**src/rtl/rps_pkg.sv**
```systemverilog
// rps_pkg: move encodings, collector state type, default parameters and popcount helper
package rps_pkg;
  localparam logic [2:0] ROCK = 3'b001;
  localparam logic [2:0] PAPER = 3'b010;
  localparam logic [2:0] SCISSORS = 3'b100;
  localparam int DEF_N_PLAYERS = 2;
  localparam int DEF_MOVE_W = 3;
  localparam int DEF_TIMEOUT = 16;
  localparam int DEF_ERR_W = 8;
  typedef enum logic [1:0] {IDLE, COLLECT, PRESENT} collect_state_t;
  function automatic logic [3:0] popcount8(input logic [7:0] v);
    popcount8 = '0;
    for (int i = 0; i < 8; i++) popcount8 += 4'(v[i]);
  endfunction
endpackage

```
**src/rtl/move_collect_validator_onehot_check.sv**
```systemverilog
// onehot_check: flags a move as legal when exactly one bit is set
// ports: move (candidate move), legal (high iff popcount(move) == 1)
module onehot_check #(
  parameter int MOVE_W = 3
) (
  input  logic [MOVE_W-1:0] move,
  output logic              legal
);
  assign legal = (move != '0) && ((move & (move - 1'b1)) == '0);
endmodule

```
**src/rtl/move_collect_validator.sv**
```systemverilog
// move_collect_validator: collects one legal one-hot move per player and presents the packed set downstream
// ports: clk/rst (sync, active-high); mv_valid/mv_data/mv_ready per-player input channels;
// mv_reject pulses for rejected moves; out_valid/out_data/out_ready downstream handshake;
// timeout pulses when a round is abandoned; err_count saturating count of rejected moves
module move_collect_validator
  import rps_pkg::*;
#(
  parameter int N_PLAYERS = DEF_N_PLAYERS,
  parameter int MOVE_W = DEF_MOVE_W,
  parameter int TIMEOUT = DEF_TIMEOUT,
  parameter int ERR_W = DEF_ERR_W
) (
  input  logic                          clk,
  input  logic                          rst,
  input  logic [N_PLAYERS-1:0]          mv_valid,
  input  logic [N_PLAYERS*MOVE_W-1:0]   mv_data,
  output logic [N_PLAYERS-1:0]          mv_ready,
  output logic [N_PLAYERS-1:0]          mv_reject,
  output logic                          out_valid,
  output logic [N_PLAYERS*MOVE_W-1:0]   out_data,
  input  logic                          out_ready,
  output logic                          timeout,
  output logic [ERR_W-1:0]              err_count
);
  localparam int TW = TIMEOUT > 1 ? $clog2(TIMEOUT) : 1;
  localparam int DW = N_PLAYERS * MOVE_W;
  collect_state_t r_state, w_state_nx;
  logic [N_PLAYERS-1:0] r_latched, r_reject, w_legal, w_hs, w_acc, w_bad, w_mask_nx;
  logic [DW-1:0] r_moves, w_moves_nx;
  logic [TW-1:0] r_timer;
  logic [ERR_W-1:0] r_err;
  logic [ERR_W+3:0] w_err_sum;
  logic r_timeout, w_full, w_expire, w_clear;
  for (genvar p = 0; p < N_PLAYERS; p++) begin : g_chk
    onehot_check #(.MOVE_W(MOVE_W)) u_chk (
      .move (mv_data[p*MOVE_W +: MOVE_W]),
      .legal(w_legal[p])
    );
  end
  assign mv_ready = r_state == PRESENT ? '0 : ~r_latched;
  assign w_hs = mv_valid & mv_ready;
  assign w_acc = w_hs & w_legal;
  assign w_bad = w_hs & ~w_legal;
  assign mv_reject = r_reject;
  assign timeout = r_timeout;
  assign err_count = r_err;
  assign out_valid = r_state == PRESENT;
  assign out_data = out_valid ? r_moves : '0;
  // completion is tested before expiry so a round finishing on its last cycle is presented, not abandoned
  always_comb begin
    w_mask_nx = r_latched | w_acc;
    w_full = &w_mask_nx;
    w_expire = TIMEOUT != 0 && r_state == COLLECT && !w_full && r_timer == TW'(TIMEOUT - 1);
    w_clear = w_expire || (r_state == PRESENT && out_ready);
    w_state_nx = r_state == PRESENT ? (out_ready ? IDLE : PRESENT)
               : w_full ? PRESENT
               : w_expire ? IDLE
               : (r_state == COLLECT || |w_acc) ? COLLECT : IDLE;
    w_moves_nx = r_moves;
    for (int i = 0; i < N_PLAYERS; i++)
      if (w_acc[i]) w_moves_nx[i*MOVE_W +: MOVE_W] = mv_data[i*MOVE_W +: MOVE_W];
    w_err_sum = (ERR_W+4)'(r_err) + (ERR_W+4)'(popcount8(8'(w_bad)));
  end
  always_ff @(posedge clk) begin
    if (rst) begin
      r_state <= IDLE;
      r_latched <= '0;
      r_moves <= '0;
      r_timer <= '0;
      r_reject <= '0;
      r_timeout <= 1'b0;
      r_err <= '0;
    end else begin
      r_state <= w_state_nx;
      r_latched <= w_clear ? '0 : w_mask_nx;
      r_moves <= w_clear ? '0 : w_moves_nx;
      r_timer <= (r_state == COLLECT && w_state_nx == COLLECT) ? r_timer + 1'b1 : '0;
      r_reject <= w_bad;
      r_timeout <= w_expire;
      r_err <= |w_err_sum[ERR_W+3:ERR_W] ? '1 : w_err_sum[ERR_W-1:0];
    end
  end
endmodule

```
**config.mk**
```make
export PLATFORM = ihp-sg13g2
export DESIGN_NAME = move_collect_validator
export DESIGN_NICKNAME = d
export VERILOG_FILES = /design/src/rtl/rps_pkg.sv /design/src/rtl/move_collect_validator_onehot_check.sv /design/src/rtl/move_collect_validator.sv
export SDC_FILE = /design/constraint.sdc
export NUM_CORES = 1
export LEC_CHECK = 0
export ABC_AREA = 1
export BUFFER_PORTS_ARGS = -buffer_cell sg13g2_buf_4
export CAP_MARGIN = 20
export CORE_AREA = 20 20 95 91
export DETAILED_ROUTE_END_ITERATION = 6
export DIE_AREA = 0 0 115 111
export PLACE_DENSITY = 0.8
export RECOVER_POWER = 50
export SETUP_SLACK_MARGIN = 0.5
export SYNTH_ARGS = -nofsm -noshare
export SYNTH_HDL_FRONTEND = slang
export SYNTH_HIERARCHICAL = 1
export SYNTH_SLANG_ARGS = --single-unit
```
**constraint.sdc**
```tcl
create_clock -name clk -period 2.31 [get_ports clk]
set_input_delay 0.5775 -clock clk [delete_from_list [all_inputs] [get_ports clk]]
set_output_delay 0.5775 -clock clk [all_outputs]
set_load 0.02 [all_outputs]
```
==> flow_summary.yaml, run 1 <==
worst_setup_path:
  worstSetupEndpoint: "err_count[5]$_SDFF_PP0_"
  critical_path.max_stage_delay_ps: 150
  r2r-end: "r_timer[1]$_SDFF_PP0_"
  ff2ff_path_depth: 12
  crit_required_ps: 2380
  setup.worst_path.start_class: "primary input"
  ff2ff_setup_slack_ps: 630
  path_cells: "buf_16 -> inv_8 -> nand2_2 -> nand2_2 -> nand2_2 -> inv_2 -> nand4_1 -> buf_1 -> nor2_2 -> a21oi_2 -> nor3_2 -> nand3_1 -> buf_1 -> buf_1 -> xor2_1 -> a21oi_2"
  critical_path_peak_fanout: 4
  startpoint: "mv_data[1]"
  worst_setup_path_class: "in2reg"
  setup.worst_path.end_class: "register"
  r2r-start: "r_state[0]$_SDFF_PP0_"
  worst-endpoint-arrival_ps: 1880
  critical-path-slowest-cell: "sg13g2_nor3_2"
global_route:
  first_global_vias: 1018
  grt_start_max_net_pins: 9
  overflow: 0
  gr-usage-all-layers: 0.0469
  initial_antenna_violation_count: 0
  grt_first_pass_wirelength_mm: 6.47
power_and_ir_drop:
  leakagePower_nw: 144
  power.total_w: 0.000910
  power_report.internal_total_w: 0.000743
  power_switching_w: 0.000167
  power_frac_seq: 0.680
  switching_share: 0.183
  cellPowerDensity_nw_per_um2: 306
  vdd.ir_drop.worst_mv: 2.67
  p_clk_frac: 0.196
  power.combinational.fraction: 0.124
clock_network:
  cts_buffer_depth: 2
  clk_transition_reported_paths_ps: 50
  clock_tree_root: "sg13g2_buf_4"
  h-tree-depth: 2
  cts_buffers: 5
  cts_tree: "done"
  cts_num_sinks: 25
  clock_latency_ps: 190
timing:
  final_period_minus_worst_setup_slack_ps: 1810
  final.setup_skew_ps: 4.41
  finalSetupTns_ps: 0
  finalCritPeriodShare: 0.783
  timing.max_slew.rel_slack: 0.914
  report.final.setup_viol: 0
  pins_over_their_fanout_limit: 0
  rsz_0062_raised_after_global_routing: "yes"
  report.final.slew_viol_count: 0
  worst_pin_slew_ps: 215
  setup_ws_ps: 500
  number_of_endpoints_with_negative_hold_slack_in_the_final_report: 0
  maxClockFrequency_mhz: 553
route:
  detailedRoute.firstIterationViolations: 40
  detail_route.wl_per_cell_um: 20.1
  detailroute.via_count: 1045
  wl_mm: 4.29
  route.antenna.remaining_nets: 0
  drtPass1Iterations: 4
  post-route-drc-count: 0
  vias_per_cell: 4.88
place:
  postPlaceCellArea_sq_um: 2830
  io_buffers: 30
  place_worst_setup_slack_ps: 165
  globalplace.congestion: 0.490
  dpl.hpwl_mm: 3.25
layout:
  fraction_of_final_layout_cells_with_drive_strength_greater_than_1: 0.206
  final.fill_count: 286
  antenna-diode-count: 0
  areaGrowthSynthToFinish_pct: 34.4
  finalNetCount: 224
  stdcell_area_sq_um: 2970
floorplan:
  top_level_ports: 31
  floorplan.die.height_um: 111
  dieArea_sq_um: 12800
  start_util: 0.437
  num_rows: 18
  die-width_um: 115
  design.core.area_sq_um: 5060
  tap_cells: 0
logic_synthesis:
  ys_seq_area_frac: 0.554
  synthesis.area_sq_um: 2210
  yosys-top-cells-area: "sg13g2_dfrbpq_1, sg13g2_a21oi_1, sg13g2_nand2_1, sg13g2_nor2_1, sg13g2_inv_1"
  synth_warnings: 5
  netlist_instances: 142
  cell_type_with_the_highest_aggregate_area_in_the_netlist: "sg13g2_dfrbpq_1"
  synth_top_area_share: 0.554
  mean_instance_size_in_the_synthesized_netlist_sq_um: 15.6
  netlist_cell_types: 24
  yosys_register_bits: 25
hold_path:
  hold_path_startpoint: "r_timer[0]$_SDFF_PP0_"
  min-delay-path-class: "reg2reg"
job:
  timing.max_cap.violations: 0
outcome:
  run_status: "complete, no violations"
==> through the flow <==
step | hold WS (ps) | utilization | std cells
final | 284 | 0.587 | 214
after global routing | 303 | 0.587 | 214
after CTS | 287 | 0.583 | 208
after detailed placement | 272 | 0.558 | 197
after global placement | 262 | 0.558 | 197
after floorplan | 245 | - | 166
==> layout by cell type (no fill, tap or decap), types with 3 or more instances in the layout <==
master and n:
sg13g2_buf_4 18, sg13g2_inv_2 3, sg13g2_a21oi_2 8, sg13g2_nand3_1 7
sg13g2_a21oi_1 13, sg13g2_inv_1 19, sg13g2_nand2_1 20, sg13g2_nand2_2 6
sg13g2_xnor2_1 3, sg13g2_dfrbpq_1 25, sg13g2_tiehi 25, sg13g2_nor2b_1 7
sg13g2_nor3_1 4, sg13g2_nor2_1 13, sg13g2_buf_1 26
==> metal layers <==
layer	up-vias	track usage	wire (um)
Metal5	-	0	0
Metal4	0	0	110
Metal3	18	0.0663	1620
Metal2	440	0.128	2570
Metal1	587	-	-
==> registers in the layout, summed over array words and instances (netlist names) <==
signal,count
timeout,1
mv_reject,2
err_count,8
r_timer,4
r_state,2
r_latched,2
r_moves,6
==> worst max-delay path, delay by kind of cell <==
| family | cells | cell delay (ps) |
|---|---|---|
| compound gates | 2 | 130 |
| buf+inv | 6 | 430 |
| simple gates | 7 | 620 |
| xor+xnor | 1 | 110 |
==> layout make-up <==
class,count,area [sq um],area share
multi-input combinational,93,880,0.296
timing repair buffer,41,446,0.150
clock inverter,3,16.3,0.00550
tie,25,181,0.0611
inverter,22,149,0.0501
sequential,25,1220,0.412
clock buffer,5,72.6,0.0244
==> logic make-up after synthesis <==
kind of cell    share of synthesized area
simple gates                        0.251
compound gates                      0.102
flops                               0.554
buf+inv                            0.0632
other cells                       0.00328
xor+xnor                           0.0263
==> cell usage after synthesis <==
cell type and instances:
sg13g2_dfrbpq_1 25, sg13g2_nand2_1 23, sg13g2_a21oi_1 20, sg13g2_inv_1 17, sg13g2_nor2_1 14, sg13g2_nand3_1 7
sg13g2_nor2b_1 7, sg13g2_inv_2 4, sg13g2_nor3_1 4, sg13g2_nand2_2 3, sg13g2_xnor2_1 3, sg13g2_nand2b_1 2
sg13g2_o21ai_1 2, sg13g2_a21oi_2 1, sg13g2_a22oi_1 1, sg13g2_buf_1 1, sg13g2_inv_4 1, sg13g2_nand4_1 1
sg13g2_nor2_2 1, sg13g2_nor2b_2 1, sg13g2_nor3_2 1, sg13g2_nor4_2 1, sg13g2_tiehi 1, sg13g2_xor2_1 1
==> worst min-delay path by stage <==
stage,endpoint,slack [ps],cells after the start
CTS,r_timer[0]$_SDFF_PP0_,290,1
global route,r_timer[0]$_SDFF_PP0_,300,1
finish,r_timer[0]$_SDFF_PP0_,280,1
floorplan,r_timer[0]$_SDFF_PP0_,250,1
global placement,r_timer[0]$_SDFF_PP0_,260,1
detailed placement,r_timer[0]$_SDFF_PP0_,270,1
==> power by group through the flow <==
| stage | logic (W) | registers, W | clock network, W |
|---|---|---|---|
| 2_1_floorplan | 0.0000584 | 0.000631 | 0 |
| 3_3_place_gp | 0.000105 | 0.000627 | 0 |
| 3_5_place_dp | 0.000106 | 0.000628 | 0 |
| 4_1_cts | 0.000108 | 0.000620 | 0.000186 |
| 5_1_grt | 0.000124 | 0.000619 | 0.000205 |
| 6_report | 0.000113 | 0.000619 | 0.000178 |
==> repair_timing <==
action	CTS	global route
setup buffers	3	6
endpoints found under the setup margin	6	20
pin swaps	2	11
resized for setup	1	19
hold buffers	0	0
endpoints found under the hold margin	0	0
(Power assumes the default switching activity.)
==> inputs of run 2 (changes only) <==
==> constraint.sdc (replaced) <==
create_clock -name clk -period 1.7 [get_ports clk]
set_input_delay 0.425 -clock clk [delete_from_list [all_inputs] [get_ports clk]]
set_output_delay 0.425 -clock clk [all_outputs]
set_load 0.02 [all_outputs]
==> run 2 against run 1 <==
  * Non-clock buffer count is 57 higher
  * Power is 48% higher
  * Critical endpoint is now mv_reject[0]$_SDFF_PP0_
  * Wire length rose by 38%
  * First-iteration DRC count increased to 2.5 times the previous value
  * Hold slack improved by 4.0 ps
  * Final cell count grew 27%
  * Count of clock-buffer cells in the layout unchanged
  * Critical path depth is 4 higher
  * Sequential cell count unchanged
==> flow_summary.yaml, run 2 (synthesis results as in run 1) <==
outcome:
  run_status: "complete, no violations"
hold_path:
  hold_path_startpoint: "r_timer[0]$_SDFF_PP0_"
  min-delay-path-class: "reg2reg"
worst_setup_path:
  timing.critical_path.mode_cell: "sg13g2_buf_1"
  worst-endpoint-arrival_ps: 1720
  startpoint: "mv_data[0]"
  cp.buffers_inverters: 15
  crit_required_ps: 1780
  worst_setup_path_class: "in2reg"
  setup.worst_path.start_class: "primary input"
  cpLargestDelayFamily: "buffers and inverters"
  path_cells: "buf_8 -> inv_4 -> nand2_2 -> nand2_2 -> nand2_2 -> inv_2 -> nand4_1 -> buf_1 -> buf_1 -> buf_1 -> buf_1 -> buf_1 -> buf_1 -> buf_1 -> buf_1 -> buf_1 -> buf_1 -> buf_1 -> buf_1 -> nor2_2"
  setup.worst_path.end_class: "register"
  critical_path_peak_fanout: 3
  r2r-start: "r_state[0]$_SDFF_PP0_"
  critical_path.max_stage_delay_ps: 160
  critical-path-slowest-cell: "sg13g2_nand4_1"
global_route:
  grt_first_pass_wirelength_mm: 8.57
  overflow: 0
  grt_start_max_net_pins: 9
  first_global_vias: 1303
  initial_antenna_violation_count: 0
  gr-usage-all-layers: 0.0635
layout:
  fraction_of_final_layout_cells_with_drive_strength_greater_than_1: 0.321
  finalNonFillerCells: 271
  antenna-diode-count: 0
  areaGrowthSynthToFinish_pct: 68.2
  finalNetCount: 281
  commonest_non_fill_non_tap_cell_in_the_layout: "sg13g2_buf_1"
  largest_reg_flops: 8
  final.fill_count: 218
  layout.cells.most_common_list: "sg13g2_buf_1, sg13g2_dfrbpq_1, sg13g2_tiehi"
power_and_ir_drop:
  leakagePower_nw: 115
  power.combinational.fraction: 0.190
  vdd.ir_drop.worst_mv: 3.14
  power_switching_w: 0.000276
  power_frac_seq: 0.624
  power_report.internal_total_w: 0.00107
  cellPowerDensity_nw_per_um2: 363
  switching_share: 0.205
  p_clk_frac: 0.185
route:
  detailedRoute.firstIterationViolations: 101
  route.antenna.remaining_nets: 0
  detailroute.via_count: 1387
  metal3_wirelength_mm: 2.34
  wl_mm: 5.94
  wl_metal4_um: 360
  detail_route.wl_per_cell_um: 21.9
  vias_per_cell: 5.12
  route.layer.metal2.wl_mm: 3.25
  drtPass1Iterations: 4
  post-route-drc-count: 0
timing:
  worst_pin_slew_ps: 249
  finalSetupTns_ps: 0
  report.final.setup_viol: 0
  report.final.slew_viol_count: 0
  pins_over_their_fanout_limit: 0
  rsz_0062_raised_after_global_routing: "yes"
  final_period_minus_worst_setup_slack_ps: 1640
  timing.max_slew.rel_slack: 0.901
  maxClockFrequency_mhz: 608
  number_of_endpoints_with_negative_hold_slack_in_the_final_report: 0
  finalCritPeriodShare: 0.967
  final.setup_skew_ps: 7.16
floorplan:
  start_util: 0.437
  design.core.area_sq_um: 5060
  floorplan.die.height_um: 111
  num_rows: 18
  tap_cells: 0
  die-width_um: 115
  top_level_ports: 31
  dieArea_sq_um: 12800
job:
  timing.max_cap.violations: 0
clock_network:
  cts_num_sinks: 25
  cts_buffers: 5
  clk_transition_reported_paths_ps: 50
  clock_latency_ps: 200
  cts_hold_buf: 0
  cts_buffer_depth: 2
  clock_tree_root: "sg13g2_buf_4"
  cts_tree: "done"
  h-tree-depth: 2
place:
  io_buffers: 30
  globalplace.congestion: 0.531
  placed_cells: 203
  dpl.hpwl_mm: 3.66
## run 2: power groups by stage
stage	registers [W]	logic (W)	clock network [W]
floorplan	0.000858	0.0000859	0
global placement	0.000853	0.000151	0
detailed placement	0.000854	0.000155	0
CTS	0.000843	0.000225	0.000253
global route	0.000842	0.000274	0.000282
finish	0.000841	0.000257	0.000250
## run 2: final timing paths
| kind | end | slack, ps | depth (start not counted) |
|---|---|---|---|
| setup / recovery | mv_reject[0]$_SDFF_PP0_ | 60 | 20 |
| hold / removal | r_timer[0]$_SDFF_PP0_ | 290 | 1 |
| setup reg to reg | mv_reject[0]$_SDFF_PP0_ | 110 | 17 |
| hold reg to reg | r_timer[0]$_SDFF_PP0_ | 290 | 1 |
## run 2: cell type report
class | count | area (sq um) | share of cell area
Tie cell | 25 | 181 | 0.0488
Clock buffer | 5 | 72.6 | 0.0195
Multi-Input combinational cell | 93 | 985 | 0.265
Inverter | 22 | 169 | 0.0454
Timing Repair Buffer | 98 | 1070 | 0.287
Clock inverter | 3 | 16.3 | 0.00439
Sequential cell | 25 | 1220 | 0.329
## run 2: worst register-to-register path, stage delays in order, from the launching register on
cell	delay [ps]
sg13g2_dfrbpq_1	210
sg13g2_inv_4	30
sg13g2_nand2_1	70
sg13g2_buf_8	100
sg13g2_nand4_1	190
sg13g2_buf_1	120
sg13g2_buf_1	70
sg13g2_buf_1	70
sg13g2_buf_1	70
sg13g2_buf_1	70
sg13g2_buf_1	60
sg13g2_buf_1	60
sg13g2_buf_1	70
sg13g2_buf_1	60
sg13g2_buf_1	60
sg13g2_buf_1	60
sg13g2_buf_1	70
sg13g2_nor2_2	50
## run 2: repair_timing
item,4_1_cts,5_1_grt
pin swaps,13,9
setup endpoints to repair,29,34
cloned,0,0
setup buffers,48,12
gates resized for setup,36,26
## run 2: per-layer routing
metal,vias to the layer above,part of all wire,track usage
Metal1,702,-,-
Metal2,622,0.55,0.171
Metal3,63,0.39,0.0914
Metal4,0,0.061,0
Metal5,-,0,0
## run 2: metrics by stage
step	utilization	power (W)	area (sq um)	setup WS [ps]	hold WS (ps)
final	0.734	0.00135	3720	56.5	288
after global routing	0.734	0.00140	3720	0.425	308
after CTS	0.718	0.00132	3630	181	280
after detailed placement	0.581	0.00101	2940	-70.6	265
after global placement	0.581	0.00100	2940	27.3	255
after floorplan	-	0.000944	2450	11.9	244
==> inputs of run 3 (changes only) <==
--- a/config.mk
+++ b/config.mk
@@ -11,7 +11,8 @@
 export CORE_AREA = 20 20 95 91
 export DETAILED_ROUTE_END_ITERATION = 6
 export DIE_AREA = 0 0 115 111
-export PLACE_DENSITY = 0.8
+export GPL_ROUTABILITY_DRIVEN = 0
+export PLACE_DENSITY = 0.83
 export RECOVER_POWER = 50
 export SETUP_SLACK_MARGIN = 0.5
 export SYNTH_ARGS = -nofsm -noshare
==> constraint.sdc (replaced) <==
create_clock -name clk -period 1.5 [get_ports clk]
set_input_delay 0.375 -clock clk [delete_from_list [all_inputs] [get_ports clk]]
set_output_delay 0.375 -clock clk [all_outputs]
set_load 0.02 [all_outputs]
==> run 3 against run 2 <==
  * Largest cell class unchanged
  * Power is 16% higher
  * Wire length grew 8.2%
  * The flow now finishes with violations (setup timing)
  * Sequential share of layout area is 1.0 points lower
  * Final area up 3.5%
  * Global-route usage is essentially flat
  * First-iteration DRC count rose by 35%
  * Clock skew rose by 4.4 ps
  * Setup slack got worse by 140 ps
==> flow_summary.yaml, run 3 (synthesis results as in run 1) <==
power_and_ir_drop:
  power_switching_w: 0.000335
  power_report.internal_total_w: 0.00123
  p_clk_frac: 0.186
  leakagePower_nw: 116
  cellPowerDensity_nw_per_um2: 407
  power_frac_seq: 0.610
  power.combinational.fraction: 0.204
  switching_share: 0.214
  vdd.ir_drop.worst_mv: 3.80
clock_network:
  clock_latency_ps: 210
  cts_hold_buf: 0
  cts_tree: "done"
  cts_buffers: 5
  clock_tree_root: "sg13g2_buf_4"
  cts_num_sinks: 25
  cts_buffer_depth: 2
  clk_transition_reported_paths_ps: 50
  h-tree-depth: 2
global_route:
  first_global_vias: 1319
  grt_first_pass_wirelength_mm: 8.72
  gr-usage-all-layers: 0.0639
  initial_antenna_violation_count: 0
  grt_start_max_net_pins: 9
  overflow: 0
place:
  io_buffers: 30
  place_worst_setup_slack_ps: -208
  dpl.hpwl_mm: 3.46
  placed_cells: 217
worst_setup_path:
  worst-endpoint-arrival_ps: 1660
  worst_setup_path_class: "in2reg"
  r2r-end: "err_count[2]$_SDFF_PP0_"
  crit_required_ps: 1580
  worstSetupEndpoint: "err_count[2]$_SDFF_PP0_"
  r2r-start: "r_state[0]$_SDFF_PP0_"
  setup.worst_path.start_class: "primary input"
  ff2ff_setup_slack_ps: 20
  ff2ff_path_depth: 13
  setup.worst_path.end_class: "register"
  critical_path_peak_fanout: 3
  startpoint: "mv_data[1]"
layout:
  areaGrowthSynthToFinish_pct: 74.1
  layout.cells.most_common_list: "sg13g2_buf_1, sg13g2_tiehi, sg13g2_dfrbpq_1"
  finalNonFillerCells: 275
  antenna-diode-count: 0
  commonest_non_fill_non_tap_cell_in_the_layout: "sg13g2_buf_1"
  largest_reg_flops: 8
  fraction_of_final_layout_cells_with_drive_strength_greater_than_1: 0.353
  finalNetCount: 285
timing:
  report.final.slew_viol_count: 0
  finalCritPeriodShare: 1.06
  pins_over_their_fanout_limit: 0
  rsz_0062_raised_after_global_routing: "yes"
  worst_pin_slew_ps: 190
  final_period_minus_worst_setup_slack_ps: 1580
  final.setup_skew_ps: 11.6
  number_of_endpoints_with_negative_hold_slack_in_the_final_report: 0
  timing.max_slew.rel_slack: 0.924
  setup_ws_ps: -83.4
  finalSetupTns_ps: -418
  report.final.setup_viol: 9
  maxClockFrequency_mhz: 632
outcome:
  failed_checks: "setup timing"
  run_status: "complete, but fails checks"
route:
  detailedRoute.firstIterationViolations: 136
  route.layer.metal2.wl_mm: 3.49
  wl_mm: 6.43
  wl_metal4_um: 702
  metal3_wirelength_mm: 2.24
  detailroute.via_count: 1502
  drtPass1Iterations: 4
  route.antenna.remaining_nets: 0
  vias_per_cell: 5.46
  detail_route.wl_per_cell_um: 23.4
  post-route-drc-count: 0
floorplan:
  start_util: 0.437
  top_level_ports: 31
  tap_cells: 0
  die-width_um: 115
  dieArea_sq_um: 12800
  num_rows: 18
  floorplan.die.height_um: 111
  design.core.area_sq_um: 5060
job:
  timing.max_cap.violations: 0
hold_path:
  min-delay-path-class: "reg2reg"
## run 3: final cells by class
class	count	area (sq um)
clock buffer	5	72.6
clock inverter	3	16.3
sequential	25	1230
timing repair buffer	102	1150
multi-input combinational	93	1020
tie	25	181
fill	185	1220
inverter	22	181
## run 3: per-stage QoR
| step | utilization | hold slack, ps | total power [W] | cell area, sq um |
|---|---|---|---|---|
| 2_1_floorplan | - | 244 | 0.00107 | 2440 |
| 3_3_place_gp | 0.598 | 262 | 0.00115 | 3030 |
| 3_5_place_dp | 0.598 | 285 | 0.00115 | 3030 |
| 4_1_cts | 0.704 | 301 | 0.00149 | 3560 |
| 5_1_grt | 0.760 | 317 | 0.00162 | 3850 |
| 6_report | 0.760 | 293 | 0.00157 | 3850 |
## run 3: critical path, cell delays in order
cell and delay [ps]:
sg13g2_buf_16 60, sg13g2_inv_8 20, sg13g2_nand2_2 50, sg13g2_nand2_2 40, sg13g2_nand2_2 50, sg13g2_inv_2 30
sg13g2_nand4_1 100, sg13g2_buf_2 130, sg13g2_nand2_2 50, sg13g2_a21oi_2 80, sg13g2_buf_1 90, sg13g2_buf_1 70
sg13g2_buf_1 70, sg13g2_buf_2 80, sg13g2_buf_8 70, sg13g2_o21ai_1 100, sg13g2_nand2b_1 110, sg13g2_a21oi_2 80
## run 3: how the worst min path moves through the flow
| stage | to | slack, ps | startpoint | depth (start not counted) |
|---|---|---|---|---|
| floorplan | r_timer[0]$_SDFF_PP0_ | 240 | r_timer[0]$_SDFF_PP0_ | 1 |
| global placement | r_timer[0]$_SDFF_PP0_ | 260 | r_timer[0]$_SDFF_PP0_ | 1 |
| detailed placement | r_timer[0]$_SDFF_PP0_ | 280 | r_timer[0]$_SDFF_PP0_ | 1 |
| CTS | r_timer[0]$_SDFF_PP0_ | 300 | r_timer[0]$_SDFF_PP0_ | 1 |
| global route | r_timer[0]$_SDFF_PP0_ | 320 | r_timer[0]$_SDFF_PP0_ | 1 |
| finish | r_timer[0]$_SDFF_PP0_ | 290 | r_timer[0]$_SDFF_PP0_ | 1 |
## run 3: per-layer routing
layer | track usage | part of all wire | up-vias
Metal3 | 0.0797 | 0.35 | 102
Metal2 | 0.187 | 0.54 | 684
Metal4 | 0 | 0.11 | 0
Metal5 | 0 | 0 | -
Metal1 | - | - | 716
## run 3: power groups by stage
stage	clock network, W	registers (W)	logic (W)
6_report	0.000291	0.000956	0.000320
5_1_grt	0.000320	0.000957	0.000341
4_1_cts	0.000286	0.000956	0.000245
3_5_place_dp	0	0.000968	0.000182
3_3_place_gp	0	0.000966	0.000180
2_1_floorplan	0	0.000972	0.0000963
## run 3: timing repair
item,CTS,global route
endpoints found under the setup margin,32,34
gates resized for setup,29,41
setup buffers,37,13
pin swaps,13,13
